===== src/rtl/gray_pkg.sv =====
// Shared types and constants for the grayscale-to-RGB colormap pipeline.
// Stage payload bundles are packed structs so stages move them as one word.
package gray_pkg;

    localparam int   PIX_W     = 8;
    localparam int   SEG_W     = 2;
    localparam logic MODE_PASS = 1'b0;
    localparam logic MODE_JET  = 1'b1;

    typedef struct packed {
        logic             mode;
        logic             last;
        logic [PIX_W-1:0] gray;
    } pix_t;

    typedef struct packed {
        pix_t             pix;
        logic [SEG_W-1:0] seg;
        logic [PIX_W-1:0] ramp;
        logic [PIX_W-1:0] inv;
    } s1_t;

    typedef struct packed {
        logic             last;
        logic [PIX_W-1:0] r;
        logic [PIX_W-1:0] g;
        logic [PIX_W-1:0] b;
    } rgb_t;

endpackage


===== src/rtl/gray2rgb_jet_lut.sv =====
// Combinational jet heat-map: four 64-code segments built from
// the shifted ramp and its complement, so no adders are involved.
module gray2rgb_jet_lut
    import gray_pkg::*;
(
    input  logic [SEG_W-1:0] seg,
    input  logic [PIX_W-1:0] ramp,
    input  logic [PIX_W-1:0] inv,
    output logic [PIX_W-1:0] r,
    output logic [PIX_W-1:0] g,
    output logic [PIX_W-1:0] b
);

    always_comb begin
        r = '0;
        g = '0;
        b = '0;
        unique case (seg)
            2'd0: begin
                g = ramp;
                b = '1;
            end
            2'd1: begin
                g = '1;
                b = inv;
            end
            2'd2: begin
                r = ramp;
                g = '1;
            end
            2'd3: begin
                r = '1;
                g = inv;
            end
        endcase
    end

endmodule


===== src/rtl/gray2rgb_colormap.sv =====
// Three-stage gray to RGB expander (passthrough or jet) with
// valid/ready backpressure and bubble collapsing between stages.
module gray2rgb_colormap
    import gray_pkg::*;
#(
    parameter int INT_WIDTH = 8
) (
    input  logic                 clk,
    input  logic                 rst_n,
    input  logic [INT_WIDTH-1:0] gray,
    input  logic                 din_valid,
    input  logic                 din_mode,
    input  logic                 din_last,
    output logic                 din_ready,
    output logic [INT_WIDTH-1:0] R,
    output logic [INT_WIDTH-1:0] G,
    output logic [INT_WIDTH-1:0] B,
    output logic                 dout_last,
    output logic                 dout_valid,
    input  logic                 dout_ready
);

    logic v0, v1, v2;
    logic adv0, adv1, adv2;
    pix_t s0;
    s1_t  s1;
    rgb_t s2;

    logic [PIX_W-1:0] jet_r, jet_g, jet_b;
    logic [PIX_W-1:0] ramp_nxt;
    rgb_t             rgb_nxt;

    // A stage may move whenever everything downstream can make room.
    assign adv2      = ~v2 | dout_ready;
    assign adv1      = ~v1 | adv2;
    assign adv0      = ~v0 | adv1;
    assign din_ready = adv0;

    assign ramp_nxt = {s0.gray[5:0], 2'b00};

    gray2rgb_jet_lut u_lut (
        .seg  (s1.seg),
        .ramp (s1.ramp),
        .inv  (s1.inv),
        .r    (jet_r),
        .g    (jet_g),
        .b    (jet_b)
    );

    always_comb begin
        rgb_nxt      = '0;
        rgb_nxt.last = s1.pix.last;
        if (s1.pix.mode == MODE_JET) begin
            rgb_nxt.r = jet_r;
            rgb_nxt.g = jet_g;
            rgb_nxt.b = jet_b;
        end else begin
            rgb_nxt.r = s1.pix.gray;
            rgb_nxt.g = s1.pix.gray;
            rgb_nxt.b = s1.pix.gray;
        end
    end

    always_ff @(posedge clk or negedge rst_n) begin
        if (!rst_n) begin
            v0 <= 1'b0;
            v1 <= 1'b0;
            v2 <= 1'b0;
            s0 <= '0;
            s1 <= '0;
            s2 <= '0;
        end else begin
            if (adv0) begin
                v0 <= din_valid;
                if (din_valid) begin
                    s0 <= '{mode: din_mode, last: din_last,
                            gray: gray};
                end
            end
            if (adv1) begin
                v1 <= v0;
                if (v0) begin
                    s1.pix  <= s0;
                    s1.seg  <= s0.gray[7:6];
                    s1.ramp <= ramp_nxt;
                    s1.inv  <= ~ramp_nxt;
                end
            end
            if (adv2) begin
                v2 <= v1;
                if (v1) begin
                    s2 <= rgb_nxt;
                end
            end
        end
    end

    assign dout_valid = v2;
    assign dout_last  = s2.last;
    assign R          = s2.r;
    assign G          = s2.g;
    assign B          = s2.b;

endmodule


===== config.mk =====
export PLATFORM = asap7
export DESIGN_NAME = gray2rgb_colormap
export DESIGN_NICKNAME = d
export VERILOG_FILES = /design/src/rtl/gray_pkg.sv /design/src/rtl/gray2rgb_jet_lut.sv /design/src/rtl/gray2rgb_colormap.sv
export SDC_FILE = /design/constraint.sdc
export NUM_CORES = 1
export LEC_CHECK = 0
export ABC_AREA = 1
export BUFFER_PORTS_ARGS = -buffer_cell BUFx2_ASAP7_75t_R
export CORE_ASPECT_RATIO = 0.5
export CORE_UTILIZATION = 48
export CORNER = TC
export CTS_BUF_LIST = BUFx2_ASAP7_75t_R
export DETAILED_ROUTE_END_ITERATION = 7
export PLACE_DENSITY = 0.7
export SYNTH_ARGS = -nofsm -noshare
export SYNTH_HDL_FRONTEND = slang
export SYNTH_SLANG_ARGS = --single-unit

===== constraint.sdc =====
# times in ps, capacitances in fF
create_clock -name clk -period 346 [get_ports clk]
set_clock_uncertainty 20 [all_clocks]
set_input_delay 69.2 -clock clk [delete_from_list [all_inputs] [get_ports clk]]
set_output_delay 69.2 -clock clk [all_outputs]
set_load 5 [all_outputs]

==> summary.md, run 1 <==
| Metric | Value |
|---|---|
| Outcome | complete, no violations |
| Area of the die | 129 um2 |
| Global routing usage summed across all routing layers | 6.50% |
| Post-cts gate resize count | 0 |
| Insertion delay of the later-clocked pin in the worst-skew pair | 59 ps |
| Synth-to-layout area growth | 17.7% |
| Die W | 15.1 um |
| Clock Pin Slew Worst Setup and Hold Paths | 48 ps |
| DRC violations left | 0 |
| Fmax achieved | 3.03 GHz |
| Sum of negative setup slack | 0 ps |
| Worst Setup Slack, final | 15.8 ps |
| Worst hold path type | in -> async |
| Leakage | 27.8 nW |
| Setup repair after global routing missed its margin | false |
| Overall power after layout | 631 uW |
| Number of global-route vias before repair | 2,370 |
| Combinational family with the most area after synthesis | simple AND/OR/NAND/NOR gates |
| Logic gate share of total power | 44.8% |
| Maximum root-to-sink buffer count | 2 |
| Synthesized area per cell | 0.143 um2 |
| Share of the cycle needed by the critical path after routing | 95.4% |
| Clk network pwr share | 12.1% |
| Summed instance area of the synthesized netlist | 41.2 um2 |
| Master cell of the clock root buffer | BUFx2_ASAP7_75t_R |
| Final std cell area, no fill | 48.5 um2 |
| Number of buffers inserted during clock tree synthesis | 5 |
| Fraction of the mapped netlist area in simple logic gates | 24.2% |
| Switching fraction of total power | 44.0% |
| Detailed placement HPWL | 514 um |
| Effective utilization at floorplan | 50.8% |
| Number of endpoints with negative hold slack in the final report | 0 |
| Seq pwr share | 43.1% |
| Area share of fa/ha/maj cells after synthesis | 0% |
| Slew at the pin with the worst max-slew slack | 146 ps |
| Maximum net fanout on the critical path | 4 |
| Final setup violation count | 0 |
| Number of antenna-violating nets in the routed design | 0 |
| Number of DRC markers in iteration 0 | 39 |
| Main area contributors after synthesis | DFFASRHQNx1_ASAP7_75t_R, NAND2x1_ASAP7_75t_R, NOR2x1_ASAP7_75t_R |
| Number of max-slew violations in the final report | 0 |
| Synth Warn # | 1 |
| Remaining max-slew budget at the tightest pin | 54.2% |
| Footprint of the multi-input gates | 16.9 um2 |
| Compound-cell area share of the yosys netlist | 16.8% |
| First-pass iteration count of the detailed router | 2 |
| Number of port buffers | 40 |
| Final estimated routing congestion in global placement | 0.549 |
| Sequential Area | 20.8 um2 |
| FILL cells | 451 |
| Vias after detailed routing | 2,540 |
| Cell Int Power | 353 uW |
| Startpoint-to-endpoint class of the critical path | reg -> out |
| Worst Setup Start Kind | flop |
| Worst Path Arrival | 241 ps |
| Worst flop-to-flop path startpoint | dout_valid$_DFFE_PN0P_ |
| Cell accounting for the most synthesized area | DFFASRHQNx1_ASAP7_75t_R |
| CTS H-tree lvls | 2 |
| Register-to-Register Setup Slack | 49 ps |
| Via density per instance | 5.76 |
| Row count | 23 |
| Die Ht | 8.55 um |
| Synth cell types | 21 |
| Net count reported at finish | 408 |
| Pin count of the biggest net entering global routing | 34 |
| Global-route wire length before repair | 1110 um |
| Min Clock Period, post-route | 330 ps |
| Maximum vdd drop | 5240 uV |
| Syn Inst Count | 289 |
| Setup crit end kind | output pin |
| Post-cts hold buffer count | 8 |
| Detailed-route wire length per cell | 1.51 um |
| CORE AREA | 81.2 um2 |
| Number of register bits inferred by synthesis | 55 |
| DP Worst Slack | 52.7 ps |
| Number of maximum-capacitance violations | 0 |
| Sequential fraction of the synthesis area | 50.6% |
| Xor and xnor fraction of the mapped netlist area | 0% |
| Total net switching power | 278 uW |
| Post-CTS setup repair buffer count | 0 |
| Number of primary I/O pins | 41 |
| Wire length reported by the detailed router | 667 um |
| CP Data Required Time | 257 ps |
| FF-to-FF path depth | 6 |
| Critical register-to-register path endpoint | G[6]$_DFFE_PN0P_ |
| Number of antenna repair diodes | 0 |
| Number of clock sinks | 55 |
| Proportion of layout cells with a drive suffix above 1 | 19.2% |
| Total gr overflow | 0 |
| Clock tree from TritonCTS | done |
| Synth top area share | 50.6% |
| Instance area after placement | 47.0 um2 |
| Power Dens Cells | 13,000 mW/mm2 |
-- registers in the layout, summed over array words and instances (netlist names) --
register    flops
R               8
s0              4
dout_last       1
s1             16
rgb_nxt         1
v1              1
v0              1
B               8
dout_valid      1
G               8
ramp_nxt        6
-- power by group through the flow --
stage	clock network, mW	logic, mW	registers [mW]
floorplan	0	0.232	0.271
global placement	0	0.280	0.278
detailed placement	0	0.283	0.279
CTS	0.0777	0.285	0.272
global route	0.0830	0.298	0.275
finish	0.0761	0.283	0.272
-- worst max-delay path: stages (launching register included) --
cell,delay [ps]
DFFASRHQNx1_ASAP7_75t_R,89
NOR3x1_ASAP7_75t_R,35
NAND2x1_ASAP7_75t_R,24
BUFx2_ASAP7_75t_R,32
-- stage by stage --
| stage | hold WS, ps | std cells | util [%] |
|---|---|---|---|
| 2_1_floorplan | 28.0 | 343 | - |
| 3_3_place_gp | 38.6 | 421 | 58.0 |
| 3_5_place_dp | 38.7 | 421 | 58.0 |
| 4_1_cts | 0.165 | 437 | 59.4 |
| 5_1_grt | 4.90 | 441 | 59.7 |
| 6_report | 5.53 | 441 | 59.7 |
-- cells in the final DEF (no fill, tap or decap) --
master                   synthesis  layout
OA21x2_ASAP7_75t_R               1       1
AND2x2_ASAP7_75t_R               7       7
INVx1_ASAP7_75t_R               46      46
DFFASRHQNx1_ASAP7_75t_R         55      55
BUFx3_ASAP7_75t_R                3       3
INVx2_ASAP7_75t_R                1       3
NAND2x2_ASAP7_75t_R              1       1
AO21x1_ASAP7_75t_R              22      22
AOI211x1_ASAP7_75t_R             3       3
NOR2x1_ASAP7_75t_R              34      34
NOR3x1_ASAP7_75t_R               1       1
NAND2x1_ASAP7_75t_R             67      67
OR3x1_ASAP7_75t_R                1       1
TIEHIx1_ASAP7_75t_R              1      55
INVx3_ASAP7_75t_R                0       1
AOI21x1_ASAP7_75t_R             11      11
BUFx6f_ASAP7_75t_R               2       2
AOI22x1_ASAP7_75t_R             10      10
NOR2x2_ASAP7_75t_R               1       1
OAI21x1_ASAP7_75t_R             14      14
BUFx2_ASAP7_75t_R                4      57
-- routing by layer --
layer | wire (um) | up-vias | track usage (%)
M1 | - | 1036 | -
M2 | 302 | 1381 | 16.8
M3 | 295 | 101 | 11.0
M4 | 51 | 22 | 2.60
M5 | 18 | 0 | 1.89
M6 | 0 | 0 | 0
M7 | 0 | - | 0
-- cells in the mapped netlist --
| library cell | n |
|---|---|
| NAND2x1_ASAP7_75t_R | 67 |
| DFFASRHQNx1_ASAP7_75t_R | 55 |
| INVx1_ASAP7_75t_R | 46 |
| NOR2x1_ASAP7_75t_R | 34 |
| AO21x1_ASAP7_75t_R | 22 |
| OAI21x1_ASAP7_75t_R | 14 |
| AOI21x1_ASAP7_75t_R | 11 |
| AOI22x1_ASAP7_75t_R | 10 |
| AND2x2_ASAP7_75t_R | 7 |
| BUFx2_ASAP7_75t_R | 4 |
| BUFx4f_ASAP7_75t_R | 4 |
| AOI211x1_ASAP7_75t_R | 3 |
| BUFx3_ASAP7_75t_R | 3 |
| BUFx6f_ASAP7_75t_R | 2 |
| INVx2_ASAP7_75t_R | 1 |
| NAND2x2_ASAP7_75t_R | 1 |
| NOR2x2_ASAP7_75t_R | 1 |
| NOR3x1_ASAP7_75t_R | 1 |
| OA21x2_ASAP7_75t_R | 1 |
| OR3x1_ASAP7_75t_R | 1 |
| TIEHIx1_ASAP7_75t_R | 1 |
-- cell type report --
class                   count  share of cell area, %
flip-flops and latches     55                   43.0
tie cells                  55                   4.96
clock inverters             3                  0.391
well taps                  46                   2.77
clock buffers               5                  0.752
repair buffers             57                   8.96
inverters                  47                   4.27
multi-input cells         173                   34.9
-- worst max path at each step --
stage | startpoint | to | slack [ps]
after floorplan | dout_valid$_DFFE_PN0P_ | R[2]$_DFFE_PN0P_ | 96
after global placement | dout_ready | G[6]$_DFFE_PN0P_ | 56
after detailed placement | dout_ready | G[6]$_DFFE_PN0P_ | 53
after CTS | dout_valid$_DFFE_PN0P_ | din_ready | 13
after global routing | dout_valid$_DFFE_PN0P_ | din_ready | 3
final | dout_valid$_DFFE_PN0P_ | din_ready | 16
-- logic make-up (layout without fill, tap and decap cells) --
family	after synthesis	after routing
compound gates	61	61
buf+inv	60	112
flops	55	55
other cells	1	55
simple gates	112	112
Power figures use the tool's default switching activity.
==> run 2, diff against run 1 <==
- RECOVER_POWER: default -> 100
==> run 2 against run 1 <==
Critical path depth unchanged. Die area unchanged. Sequential cell count unchanged. Final cell count unchanged. First-iteration DRC count down 2.6%. Clock power about the same. Utilization down 0.20 points. Critical endpoint unchanged. Sequential power about the same. Register-to-register slack worse by 17 ps. Routed wire length up 0.15%. Largest cell class unchanged. Hold slack worse by 0.81 ps. Clock-buffer cell count unchanged.
==> summary.md, run 2 (synthesized netlist as in run 1, its figures left out) <==
| Metric | Value |
|---|---|
| Maximum net fanout on the critical path | 4 |
| Commonest non-fill, non-tap cells in the layout | NAND2x1_ASAP7_75t_R, BUFx2_ASAP7_75t_R, DFFASRHQNx1_ASAP7_75t_R, TIEHIx1_ASAP7_75t_R, INVx1_ASAP7_75t_R |
| Number of DRC markers in iteration 0 | 38 |
| Effective utilization at floorplan | 50.8% |
| Setup repair after global routing missed its margin | false |
| Setup crit end kind | output pin |
| Detailed-route wire length per cell | 1.51 um |
| Post-cts hold buffer count | 8 |
| Cell Int Power | 353 uW |
| Number of buffers inserted during clock tree synthesis | 5 |
| Top Metal Used | M5 |
| Worst hold path type | in -> async |
| CTS H-tree lvls | 2 |
| Number of maximum-capacitance violations | 0 |
| Number of max-slew violations in the final report | 0 |
| CORE AREA | 81.2 um2 |
| Sum of negative setup slack | 0 ps |
| Worst Setup Start Kind | flop |
| M3 Wirelength | 295 um |
| Clock Pin Slew Worst Setup and Hold Paths | 48 ps |
| Detailed placement HPWL | 514 um |
| Overall power after layout | 630 uW |
| Startpoint-to-endpoint class of the critical path | reg -> out |
| Clk network pwr share | 12.0% |
| Final setup violation count | 0 |
| Seq pwr share | 43.2% |
| Die Ht | 8.55 um |
| Number of port buffers | 40 |
| Leakage | 27.5 nW |
| Number of endpoints with negative hold slack in the final report | 0 |
| Number of antenna-violating nets in the routed design | 0 |
| Min Clock Period, post-route | 323 ps |
| Via density per instance | 5.74 |
| Worst Setup Slack, final | 22.5 ps |
| Fmax achieved | 3.09 GHz |
| Number of clock sinks | 55 |
| Placed Instances | 421 |
| Maximum vdd drop | 5240 uV |
| Share of the cycle needed by the critical path after routing | 93.5% |
| Number of primary I/O pins | 41 |
| Power Dens Cells | 13,000 mW/mm2 |
| Outcome | complete, no violations |
| Master cell of the clock root buffer | BUFx2_ASAP7_75t_R |
| Proportion of layout cells with a drive suffix above 1 | 19.0% |
| Global routing usage summed across all routing layers | 6.50% |
| Slew at the pin with the worst max-slew slack | 143 ps |
| Vias after detailed routing | 2,533 |
| Most common library cell in the layout ignoring fill and taps | NAND2x1_ASAP7_75t_R |
| Synth-to-layout area growth | 17.3% |
| Post-CTS setup repair buffer count | 0 |
| Non-filler cells, final | 441 |
| Pin count of the biggest net entering global routing | 34 |
| Worst Path Arrival | 234 ps |
| Area of the die | 129 um2 |
| Flip-flop count of the largest register, all copies and words added | 16 |
| Number of antenna repair diodes | 0 |
| Clock tree from TritonCTS | done |
| Row count | 23 |
| CP Data Required Time | 257 ps |
| Remaining max-slew budget at the tightest pin | 55.4% |
| DRC violations left | 0 |
| Insertion delay of the later-clocked pin in the worst-skew pair | 59 ps |
| Largest reg by FF count | s1 |
| Maximum root-to-sink buffer count | 2 |
| Total gr overflow | 0 |
| Number of global-route vias before repair | 2,370 |
| WL M4 | 50 um |
| Logic gate share of total power | 44.8% |
| Die W | 15.1 um |
| Post-cts gate resize count | 0 |
| Total net switching power | 277 uW |
| DP Worst Slack | 52.7 ps |
| Wire length reported by the detailed router | 668 um |
| First-pass iteration count of the detailed router | 2 |
| Net count reported at finish | 408 |
| Total routed wire length on the M2 layer | 304 um |
| Global-route wire length before repair | 1110 um |
| Final estimated routing congestion in global placement | 0.549 |
| Switching fraction of total power | 44.0% |
## run 2: changes by cell type in the layout (fill, tap and decap cells not counted)
cell	change
BUFx2_ASAP7_75t_R	+3
BUFx3_ASAP7_75t_R	-2
BUFx6f_ASAP7_75t_R	-1
NOR2x1_ASAP7_75t_R	+1
NOR2x2_ASAP7_75t_R	-1
## run 2: path summary, 6_finish.rpt
path | from | to | slack, ps | cells after the start
worst max-delay path | dout_valid$_DFFE_PN0P_ | din_ready | 23 | 3
worst min-delay path | rst_n | v0$_DFFE_PN0P_ | 5 | 1
worst max register to register | dout_valid$_DFFE_PN0P_ | G[5]$_DFFE_PN0P_ | 32 | 5
worst min register to register | s1[6]$_DFFE_PN0P_ | s1[6]$_DFFE_PN0P_ | 37 | 1
max in group asynchronous | rst_n | B[2]$_DFFE_PN0P_ | 178 | 2
min in group clk | dout_ready | dout_valid$_DFFE_PN0P_ | 11 | 3
## run 2: power groups by stage
stage / clock [mW] / sequential [mW] / combinational, mW
after floorplan: 0 / 0.271 / 0.232
after global placement: 0 / 0.278 / 0.280
after CTS: 0.0777 / 0.272 / 0.285
after global routing: 0.0830 / 0.275 / 0.297
final: 0.0758 / 0.272 / 0.282
after detailed placement: 0 / 0.279 / 0.283
## run 2: critical path, stage by stage (launching register included)
cell,delay [ps]
DFFASRHQNx1_ASAP7_75t_R,85
NOR3x1_ASAP7_75t_R,33
NAND2x1_ASAP7_75t_R,23
BUFx2_ASAP7_75t_R,32
## run 2: routing by layer
layer	vias up	GRT usage, %
M6	0	0
M4	22	2.60
M2	1368	16.8
M3	107	11.0
M1	1036	-
M5	0	1.89
M7	-	0
## run 2: through the flow
stage | hold WS, ps | util, % | area [um2]
after floorplan | 28.0 | - | 43.6
after global placement | 38.6 | 58.0 | 47.0
after detailed placement | 38.7 | 58.0 | 47.0
after CTS | 0.165 | 59.4 | 48.2
after global routing | 4.14 | 59.5 | 48.3
final | 4.71 | 59.5 | 48.3
## run 2: final cells by class
| type | instances | area [um2] |
|---|---|---|
| fill | 455 | 32.8 |
| sequential | 55 | 20.8 |
| multi-input combinational | 173 | 16.9 |
| timing repair buffer | 57 | 4.24 |
| tie | 55 | 2.41 |
| inverter | 47 | 2.07 |
| tap | 46 | 1.34 |
| clock buffer | 5 | 0.365 |
| clock inverter | 3 | 0.190 |
